==> config.mk <==
export PLATFORM = asap7
export DESIGN_NAME = dmem_port_arbiter
export DESIGN_NICKNAME = d
export VERILOG_FILES = /design/src/rtl/dmem_port_arbiter.sv
export SDC_FILE = /design/constraint.sdc
export NUM_CORES = 1
export LEC_CHECK = 0
export BUFFER_PORTS_ARGS = -buffer_cell BUFx2_ASAP7_75t_R
export CELL_PAD_IN_SITES_DETAIL_PLACEMENT = 1
export CELL_PAD_IN_SITES_GLOBAL_PLACEMENT = 2
export CORE_MARGIN = 1
export CORE_UTILIZATION = 41
export CORNER = BC
export DETAILED_ROUTE_END_ITERATION = 16
export PLACE_DENSITY = 0.89
export SYNTH_ARGS = -nofsm -noshare
export SYNTH_HDL_FRONTEND = slang
export SYNTH_SLANG_ARGS = --single-unit
==> constraint.sdc <==
# times in ps, capacitances in fF
create_clock -name clock -period 730 [get_ports clock]
set_input_delay 36.5 -clock clock [delete_from_list [all_inputs] [get_ports clock]]
set_output_delay 36.5 -clock clock [all_outputs]
set_load 10 [all_outputs]
==> src/rtl/dmem_port_arbiter.sv <==
// dmem_port_arbiter
//   Shares the single data-memory bus port between retired stores and the
//   execute-stage load unit. Retired stores are queued in a small circular
//   store buffer so retirement never waits on memory; loads are issued one
//   at a time, tracked by the tag memory hands back, and returned as a
//   one-cycle ld_data_valid pulse.
//
// Ports
//   clock, reset            rising-edge clock, asynchronous active-low reset
//   st_valid/size/addr/data retiring store (push into the store buffer)
//   st_full                 buffer full, retire must hold stores
//   ld_req/size/addr        load request, held until ld_grant
//   ld_squash               discard the requested or in-flight load
//   ld_grant                load accepted by memory this cycle
//   ld_data_valid, ld_data  returned load data (one-cycle pulse)
//   mem_command/size/addr/data  bus command issued this cycle
//   mem_response            same-cycle acceptance tag (0 = rejected)
//   mem_tag, mem_rdata      returning load tag/data (tag 0 = nothing)
//   idle                    buffer empty and no load outstanding
module dmem_port_arbiter #(
  parameter int unsigned XLEN     = 32,
  parameter int unsigned SQ_DEPTH = 4,
  parameter int unsigned TAG_W    = 4
) (
  input  logic             clock,
  input  logic             reset,
  input  logic             st_valid,
  input  logic [1:0]       st_size,
  input  logic [XLEN-1:0]  st_addr,
  input  logic [XLEN-1:0]  st_data,
  output logic             st_full,
  input  logic             ld_req,
  input  logic [1:0]       ld_size,
  input  logic [XLEN-1:0]  ld_addr,
  input  logic             ld_squash,
  output logic             ld_grant,
  output logic             ld_data_valid,
  output logic [XLEN-1:0]  ld_data,
  output logic [1:0]       mem_command,
  output logic [1:0]       mem_size,
  output logic [XLEN-1:0]  mem_addr,
  output logic [XLEN-1:0]  mem_data,
  input  logic [TAG_W-1:0] mem_response,
  input  logic [TAG_W-1:0] mem_tag,
  input  logic [XLEN-1:0]  mem_rdata,
  output logic             idle
);

  localparam int unsigned PTR_W = $clog2(SQ_DEPTH);
  localparam int unsigned CNT_W = PTR_W + 1;

  typedef enum logic [1:0] {
    BUS_NONE  = 2'd0,
    BUS_LOAD  = 2'd1,
    BUS_STORE = 2'd2
  } bus_cmd_e;

  typedef enum logic [1:0] {
    L_IDLE,
    L_WAIT,
    L_DROP
  } ld_state_e;

  // Store buffer storage (not reset: validity is defined by head/count)
  logic [1:0]      sq_size_q [SQ_DEPTH];
  logic [XLEN-1:0] sq_addr_q [SQ_DEPTH];
  logic [XLEN-1:0] sq_data_q [SQ_DEPTH];

  logic [PTR_W-1:0] head_q, head_d, tail_q, tail_d;
  logic [CNT_W-1:0] count_q, count_d;
  ld_state_e        state_q, state_d;
  logic [TAG_W-1:0] tag_q, tag_d;
  logic             ld_valid_q, ld_valid_d;
  logic [XLEN-1:0]  ld_data_q, ld_data_d;

  logic             sq_full, sq_empty, hazard, load_go, store_go, accepted;
  logic             push, pop, tag_hit;
  logic [PTR_W-1:0] age;
  bus_cmd_e         cmd;

  assign sq_full       = (count_q == CNT_W'(SQ_DEPTH));
  assign sq_empty      = (count_q == '0);
  assign st_full       = sq_full;
  assign idle          = sq_empty && (state_q == L_IDLE);
  assign ld_data_valid = ld_valid_q;
  assign ld_data       = ld_data_q;
  assign mem_command   = cmd;
  assign accepted      = (mem_response != '0);
  assign tag_hit       = (tag_q != '0) && (mem_tag == tag_q);

  // Word-granular hazard: an entry is live when its distance from head is
  // below count, which keeps the check correct across pointer wrap.
  always_comb begin
    hazard = 1'b0;
    age    = '0;
    for (int unsigned i = 0; i < SQ_DEPTH; i++) begin
      age = PTR_W'(i) - head_q;
      if (({1'b0, age} < count_q) &&
          (sq_addr_q[PTR_W'(i)][XLEN-1:2] == ld_addr[XLEN-1:2]))
        hazard = 1'b1;
    end
  end

  // Arbitration: an eligible load beats the head store; a full buffer
  // always hands the port to stores.
  always_comb begin
    load_go  = ld_req && (state_q == L_IDLE) && !ld_squash && !hazard && !sq_full;
    store_go = !load_go && !sq_empty;
    cmd      = BUS_NONE;
    mem_size = '0;
    mem_addr = '0;
    mem_data = '0;
    if (load_go) begin
      cmd      = BUS_LOAD;
      mem_size = ld_size;
      mem_addr = ld_addr;
    end else if (store_go) begin
      cmd      = BUS_STORE;
      mem_size = sq_size_q[head_q];
      mem_addr = sq_addr_q[head_q];
      mem_data = sq_data_q[head_q];
    end
  end

  // Store buffer pointers and occupancy
  always_comb begin
    push    = st_valid && !sq_full;
    pop     = store_go && accepted;
    head_d  = pop  ? head_q + PTR_W'(1) : head_q;
    tail_d  = push ? tail_q + PTR_W'(1) : tail_q;
    count_d = count_q;
    case ({push, pop})
      2'b10:   count_d = count_q + CNT_W'(1);
      2'b01:   count_d = count_q - CNT_W'(1);
      default: count_d = count_q;
    endcase
  end

  // Load FSM
  always_comb begin
    state_d    = state_q;
    tag_d      = tag_q;
    ld_valid_d = 1'b0;
    ld_data_d  = ld_data_q;
    ld_grant   = 1'b0;
    case (state_q)
      L_IDLE: begin
        if (load_go && accepted) begin
          ld_grant = 1'b1;
          tag_d    = mem_response;
          state_d  = L_WAIT;
        end
      end
      L_WAIT: begin
        // A squash coinciding with the return wins: data is dropped.
        if (tag_hit) begin
          state_d = L_IDLE;
          if (!ld_squash) begin
            ld_valid_d = 1'b1;
            ld_data_d  = mem_rdata;
          end
        end else if (ld_squash) begin
          state_d = L_DROP;
        end
      end
      L_DROP: begin
        if (tag_hit) state_d = L_IDLE;
      end
      default: state_d = L_IDLE;
    endcase
  end

  always_ff @(posedge clock or negedge reset) begin
    if (!reset) begin
      head_q     <= '0;
      tail_q     <= '0;
      count_q    <= '0;
      state_q    <= L_IDLE;
      tag_q      <= '0;
      ld_valid_q <= 1'b0;
      ld_data_q  <= '0;
    end else begin
      head_q     <= head_d;
      tail_q     <= tail_d;
      count_q    <= count_d;
      state_q    <= state_d;
      tag_q      <= tag_d;
      ld_valid_q <= ld_valid_d;
      ld_data_q  <= ld_data_d;
    end
  end

  always_ff @(posedge clock) begin
    if (push) begin
      sq_size_q[tail_q] <= st_size;
      sq_addr_q[tail_q] <= st_addr;
      sq_data_q[tail_q] <= st_data;
    end
  end

endmodule

==> results of run 1 <==
## path summary, 6_finish.rpt
| kind | from | end | slack [ps] | cells past startpoint |
|---|---|---|---|---|
| setup / recovery | head_q[1] | mem_size[0] | 143 | 10 |
| hold / removal | reset | ld_data[0] | 1 | 2 |
| setup reg to reg | head_q[1] | tag_q[3] | 257 | 9 |
| hold reg to reg | sq_data_q[3][7] | sq_data_q[3][7] | 50 | 2 |
| max in group asynchronous | reset | tail_q[0] | 681 | 2 |
| min in group clock | st_addr[4] | sq_addr_q[0][4] | 5 | 3 |
## per-stage QoR
| step | hold slack (ps) | cells | worst slack (ps) |
|---|---|---|---|
| after floorplan | 19.6 | 1855 | 417 |
| after global placement | 49.3 | 2154 | 233 |
| after detailed placement | 49.6 | 2154 | 226 |
| after CTS | 1.56 | 2393 | 152 |
| after global routing | 2.64 | 2393 | 124 |
| final | 1.32 | 2393 | 143 |
## cells in the mapped netlist, drive strengths merged, types with 30 or more instances
library cell  number
NOR2             203
OA211            132
OA21              71
BUF              132
OR4               30
NAND2            137
AND2             106
DFFASRHQN         46
INV              185
DFFHQN           264
AO21             336
XNOR2            116
## state kept, by name (all words and copies together), names as in the netlist
signal         cells
count_q            3
head_q             2
ld_data           32
ld_data_valid      1
sq_addr_q        128
sq_data_q        128
sq_size_q          8
state_q            2
tag_q              4
tail_q             2
## power groups by stage
stage               Clock (mW)  Combinational, mW  Sequential, mW
finish                   0.491               2.79            1.49
global route             0.512               2.89            1.51
CTS                      0.496               2.77            1.50
detailed placement           0               2.74            1.52
global placement             0               2.72            1.51
floorplan                    0               2.37            1.48
## layout make-up
class / count / area (µm²)
well taps: 174 / 5.07
clock buffers: 27 / 6.65
clock inverters: 5 / 0.437
tie cells: 46 / 2.01
multi-input cells: 1182 / 119
repair buffers: 464 / 34.0
fillers: 3762 / 287
flip-flops and latches: 310 / 94.4
inverters: 185 / 8.09
## layer usage
layer | track usage, % | share of wire [%]
M7 | 0 | 0
M6 | 0 | 0
M5 | 2.52 | 3.5
M4 | 1.97 | 7.3
M3 | 22.4 | 50
M2 | 23.8 | 40
## repair_timing
action                                  4_1_cts  5_1_grt
hold buffers                                207        0
endpoints found under the hold margin       313        0
endpoints found under the setup margin        0        0
## logic make-up after synthesis
logic type      Yosys count  synth area share (%)
compound gates          559                  23.8
simple gates            502                  19.3
fa+ha+maj                 2                 0.113
flops                   310                  40.7
other cells               1                0.0189
xor+xnor                119                  8.25
buf+inv                 317                  7.81
==> metrics.cfg, run 1 <==
[status]
outcome=complete, no violations

[setup_path]
crit_type=register to output pin
cp_common_cell=OA21x2
start_kind=register
max_stage_delay_ps=77
crit_chain=BUFx3, INVx1, AND2x2, OA21x2, OR5x1, NAND3x1, OA21x2, OA21x2, AO21x1, BUFx2
critPathTopFamily=buffers and inverters
arrival_ps=551
worstPathMaxFanout=72
cp-end-kind=output pin
path_buf_inv=3
worstPathRequired_ps=694
slowest_stage=OA21x2

[clock_network]
cts_made_buffers=18
clk_latency_ps=71
cts.sinks=310
htree_levels=1
clk_pin_slew_ps=14
cts.repair.resized=0
cts_tree=done
cts_setup_buffers=0
root_buffer=BUFx8
clockBufferDepth=3

[sta]
final_max_slew_viol_count=0
clock-skew-final_ps=10.1
tightest_slew_ps=280
rsz0062_at_grt=no
setup_viol=0
max_slew_margin_pct=12.4
fin_crit_ps=587
final.setup.tns_ps=0
fin_crit_sh_pct=80.5
clock.fmax_mhz=1700
hold_violations=0

[place]
gp_congestion=0.590
hpwl_um=4000
io_buffers=248
placed_area_um2=248

[power]
power.total_mw=4.77
pwr-share-seq_pct=31.3
p_leak_nw=164
switchingPower_mw=1.97
ir_drop_uv=3480
intPower_mw=2.80
combPwrFrac_pct=58.4
p_sw_share_pct=41.3
power_density_nw_per_um2=17700
pwr-share-clk_pct=10.3

[final_layout]
layout_commonest_cell=BUFx2
layout.nets=2352
drive_above_1_share_pct=42.7
antenna_cells=0
final_core_util_pct=48.5
final_cell_mix=459 x BUFx2, 317 x AO21x1, 264 x DFFHQNx1
final_area_um2=270
areaGrowthSynthToFinish_pct=16.6

[logic_synthesis]
synth_warnings=1
yosysTopAreaCell=DFFHQNx1
yosysUniqueCellTypes=31
postSynthAreaPerCell_um2=0.128
synth_ff_type=DFFHQNx1
synth.top_cell.area_share_pct=33.2
netlist_instances=1810
ys_ff_latch=310
seq_area_frac_synth_pct=40.7
synth_area_um2=232
synth_area_leaders=DFFHQNx1 33%, AO21x1 12%, XNOR2x2 7.8%
synth-async-reset-ratio_pct=14.8

[global_routing]
grt_max_degree=119
overflow=0
gr-usage-all-layers_pct=10.5
grt_pass1_wl_um=8970
grt_pass1_vias=16700

[drt]
drt-total-wl_um=5930
wire_per_inst_um=2.48
dr_total_vias=17300
detail_route.first_pass.iterations=4
vias_per_cell=7.23
wl_m3_um=2940
m2_length_um=2340
final_antenna_net_count=0
dr.first_iter.drc_count=375
wl_m4_um=433
drc=0

[die]
initial_utilization_pct=41.6
core_um2=557
die_area_um2=664
rows=87
die_y_um=25.8
die_w_um=25.8
io_pins=249

[run]
maxCapViolCount=0

[hold_path]
hold_path.class=input pin to asynchronous set/reset pin

Note: power is estimated with default switching activity, not from simulation.
==> inputs of run 2 (changes only) <==
ABC_AREA = 1   (was default)
CORE_UTILIZATION = 34   (was 41)
PLACE_DENSITY = 0.8   (was 0.89)
clock period = 540 ps   (was 730 ps; I/O delays follow)
==> metrics.cfg, run 2 <==
[power]
switchingPower_mw=2.46
pwr-share-seq_pct=31.6
p_leak_nw=165
power.total_mw=5.72
power_density_nw_per_um2=19600
combPwrFrac_pct=56.3
intPower_mw=3.26
p_sw_share_pct=42.9
ir_drop_uv=6900
pwr-share-clk_pct=12.2

[final_layout]
antenna_cells=0
fillers=4659
regArea_um2=94.4
multi_input_area_um2=128
drive_above_1_share_pct=28.9
layout_commonest_cell=BUFx2
areaGrowthSynthToFinish_pct=16.2
final_cell_mix=444 x BUFx2, 398 x INVx1, 351 x NOR2x1
layout.nets=2605

[setup_path]
cp-end-kind=output pin
arrival_ps=463
slowest_stage=DFFASRHQNx1
max_stage_delay_ps=92
cp_common_cell=NAND2x1
start_kind=register
worstPathRequired_ps=513
crit_type=register to output pin
crit_chain=BUFx3, OAI21x1, INVx1, NAND2x1, NAND2x1, NOR2x1, NAND2x1, OAI21x1, NOR2x2, AOI21x1, BUFx3, OA21x2, BUFx2
worstPathMaxFanout=37
rrSetupSlack_ps=166

[logic_synthesis]
netlist_instances=2066
yosysTopAreaCell=DFFHQNx1
synth-async-reset-ratio_pct=14.8
synth_ff_type=DFFHQNx1
yosys.cell_count.top_type=INVx1
synth_warnings=1
synth_area_leaders=DFFHQNx1 31%, NOR2x1 12%, AO21x1 11%
synth.top_cell.area_share_pct=30.7
synth_area_um2=251
seq_area_frac_synth_pct=37.7
ys_ff_latch=310
synthTopCellsByCount=398 x INVx1, 351 x NOR2x1, 323 x AO21x1
yosysUniqueCellTypes=34
postSynthAreaPerCell_um2=0.121

[global_routing]
grt_max_degree=85
grt_pass1_wl_um=9970
grt_pass1_vias=18200
overflow=0
gr-usage-all-layers_pct=9.14

[place]
gp_congestion=0.566
io_buffers=248
hpwl_um=4510

[die]
die_y_um=29.2
io_pins=249
die_w_um=29.2
die_area_um2=850
rows=100
core_um2=732
initial_utilization_pct=34.3

[drt]
wl_m3_um=3230
wire_per_inst_um=2.43
dr.first_iter.drc_count=291
dr_total_vias=18400
wl_m4_um=426
detail_route.first_pass.iterations=5
final_antenna_net_count=0
drt-total-wl_um=6600
vias_per_cell=6.76
m2_length_um=2770
drc=0

[sta]
final_max_slew_viol_count=0
fin_crit_sh_pct=90.7
max_slew_margin_pct=26.2
fin_crit_ps=490
whs_ps=1.03
hold_violations=0
final.setup.tns_ps=0
tightest_slew_ps=236
setup_viol=0
rsz0062_at_grt=no
clock-skew-final_ps=8.62
clock.fmax_mhz=2040

[clock_network]
clk_latency_ps=72
cts_setup_buffers=0
htree_levels=1
clockBufferDepth=3
root_buffer=BUFx8
cts_made_buffers=19
cts.sinks=310
clk_pin_slew_ps=16
cts_tree=done

[status]
outcome=complete, no violations

[hold_path]
hold_path.class=input pin to asynchronous set/reset pin

[run]
maxCapViolCount=0

## run 2: cell types whose count changed after synthesis, sizes merged, moves of 34 or more
cell / before / now
INV: 185 / 402
NOR2: 203 / 353
OA211: 132 / 0
AND2: 106 / 12
XOR2: 3 / 95
AO22: 5 / 77
AND3: 5 / 63
XNOR2: 116 / 63
NAND2: 137 / 88
OA21: 71 / 35
AO32: 0 / 34
## run 2: routing by layer
metal	share of wire, %	track usage (%)	vias up
M7	0	0	-
M6	0	0	0
M5	2.7	1.59	0
M4	6.5	2.12	174
M3	49	19.4	732
M2	42	21.2	10300
M1	-	-	7238
## run 2: path summary, 6_finish.rpt
check,to,cells after the start,start
min in group clock,sq_addr_q[3][28],5,st_addr[28]
max in group asynchronous,ld_data[24],5,reset
hold reg to reg,sq_data_q[0][30],2,sq_data_q[0][30]
setup / recovery,mem_data[16],13,head_q[1]
hold / removal,ld_data[19],4,reset
setup reg to reg,count_q[2],15,head_q[1]
## run 2: power by group through the flow
stage	sequential, mW	clock [mW]	combinational (mW)
finish	1.81	0.697	3.22
global route	1.83	0.731	3.35
CTS	1.81	0.707	3.23
detailed placement	1.84	0	3.18
global placement	1.83	0	3.16
floorplan	1.79	0	2.75
## run 2: cell type report
type | count | share of cell area (%)
clock buffers | 29 | 2.43
clock inverters | 4 | 0.230
inverters | 402 | 6.08
multi-input cells | 1219 | 43.9
flip-flops and latches | 310 | 32.4
well taps | 251 | 2.51
tie cells | 46 | 0.691
repair buffers | 462 | 11.8
## run 2: cells by family after synthesis
group	after synthesis	share of synthesized area, %
simple gates	545	19.9
flops	310	37.7
buf+inv	536	11.5
xor+xnor	158	10.1
other cells	1	0.0174
compound gates	516	20.9
## run 2: repair_timing
action	4_1_cts	5_1_grt
resized for setup	0	0
hold buffers	194	0
hold endpoints to repair	349	0
## run 2: stage by stage
step / std cells / utilization, % / cell area [µm²] / setup slack (ps)
4_1_cts: 2723 / 39.8 / 291 / 51.2
2_1_floorplan: 2111 / - / 253 / 252
3_3_place_gp: 2496 / 36.8 / 269 / 132
5_1_grt: 2723 / 39.8 / 291 / 31.3
6_report: 2723 / 39.8 / 291 / 50.2
3_5_place_dp: 2496 / 36.8 / 269 / 130
## run 2: worst max-delay path: cells and delay by family, from the launching register on
kind,cells,cell delay [ps]
buf+inv,4,121
simple gates,5,50
flops,1,92
compound gates,4,102
==> inputs of run 3 (changes only) <==
BUFFER_PORTS_ARGS = -buffer_cell BUFx4_ASAP7_75t_R   (was -buffer_cell BUFx2_ASAP7_75t_R)
==> metrics.cfg, run 3 (synthesis gave the netlist of run 2 again) <==
[sta]
clock.fmax_mhz=1990
fin_crit_ps=502
setup_viol=0
hold_violations=0
clock-skew-final_ps=6.93
max_slew_margin_pct=20.9
final_max_slew_viol_count=0
final.setup.tns_ps=0
whs_ps=5.76
fin_crit_sh_pct=92.9
tightest_slew_ps=253
rsz0062_at_grt=no

[global_routing]
gr-usage-all-layers_pct=9.10
grt_max_degree=68
grt_pass1_vias=18000
overflow=0
grt_pass1_wl_um=9910

[drt]
dr_total_vias=18300
wire_per_inst_um=2.47
dr.first_iter.drc_count=375
m2_length_um=2760
final_antenna_net_count=0
wl_m3_um=3240
vias_per_cell=6.82
drc=0
routed.top_layer=M5
wl_m4_um=403
detail_route.first_pass.iterations=4
drt-total-wl_um=6610

[setup_path]
max_stage_delay_ps=61
slowest_stage=DFFASRHQNx1
crit_chain=BUFx3, AOI21x1, OAI21x1, NAND3x1, NOR2x1, NOR2x2, AOI21x1, BUFx3, AO32x1, BUFx4
crit_type=register to output pin
cp-end-kind=output pin
worstPathMaxFanout=57
worstPathRequired_ps=513
start_kind=register
startpoint=head_q[1]
r2r-start=head_q[1]
arrival_ps=475

[final_layout]
final_cell_mix=398 x INVx1, 351 x NOR2x1, 323 x AO21x1
final_area_um2=296
drive_above_1_share_pct=27.6
layout.nets=2559
layout.cells.non_filler=2678
layout_commonest_cell=INVx1
areaGrowthSynthToFinish_pct=18.0
antenna_cells=0
final_core_util_pct=40.4
fillers=4552

[place]
placed_area_um2=277
io_buffers=248
gp_congestion=0.568
hpwl_um=4610
dp_cells=2497

[die]
rows=100
core_um2=732
initial_utilization_pct=34.3
die_y_um=29.2
die_area_um2=850
die_w_um=29.2
io_pins=249

[clock_network]
root_buffer=BUFx8
cts.sinks=310
clk_pin_slew_ps=15
htree_levels=1
cts_made_buffers=19
clk_latency_ps=70
cts_tree=done
clockBufferDepth=3

[power]
power_density_nw_per_um2=20000
p_leak_nw=170
ir_drop_uv=7010

[hold_path]
min_from=st_addr[5]
hold_path.class=input pin to register

[status]
outcome=complete, no violations

[run]
maxCapViolCount=0

[run 3: cell count changes in the layout (fill, tap and decap cells not counted)]
cell	change
CKINVDCx6p67	-1
BUFx4	+247
BUFx3	+5
INVx3	+3
BUFx6f	-4
BUFx24	+3
BUFx8	+1
INVx5	-1
BUFx2	-295
BUFx4f	-3
[run 3: what timing repair did]
item                                    4_1_cts  5_1_grt
endpoints found under the setup margin        0        0
setup buffers                                 0        0
endpoints found under the hold margin       337        1
resized for setup                             0        0
hold buffers                                146        1
[run 3: path summary, 6_finish.rpt]
| check | endpoint | slack, ps | depth (start not counted) |
|---|---|---|---|
| max in group asynchronous | count_q[0] | 484 | 3 |
| max reg2reg | count_q[1] | 133 | 12 |
| min | sq_addr_q[1][5] | 6 | 4 |
| min reg2reg | sq_data_q[2][5] | 45 | 2 |
| max | mem_addr[31] | 38 | 10 |
| min in group asynchronous | ld_data[2] | 10 | 3 |
[run 3: where the power goes]
group          leakage [nW]  switching, mW  internal [mW]
combinational           116           1.90           1.45
sequential             46.4          0.225           1.57
clock                  8.38          0.336          0.431
total                   170           2.46           3.45
[run 3: critical path, delay by kind of cell, from the launching register on]
kind,cells,cell delay (ps)
AOI/OAI and AO/OA,4,110
buffers and inverters,3,119
DFF,1,61
and+or+nand+nor,3,83
[run 3: layout make-up]
type	instances	area, µm²	area share (%)
clock inverters	5	0.437	0.148
flip-flops and latches	310	94.4	31.9
tie cells	46	2.01	0.680
well taps	251	7.32	2.47
repair buffers	416	38.0	12.9
inverters	402	17.7	5.99
multi-input cells	1219	128	43.2
clock buffers	29	8.11	2.74
[run 3: stage by stage]
stage	power (mW)	setup WS, ps
after floorplan	4.54	252
after global placement	5.12	120
after detailed placement	5.15	117
after CTS	5.95	36.9
after global routing	6.10	15.1
final	5.92	38.4
[run 3: per-layer routing]
layer,GRT usage (%),vias to the layer above
M1,-,7148
M2,21.3,10200
M3,19.2,717
M4,1.84,172
M5,1.81,0
M6,0,0
M7,0,-
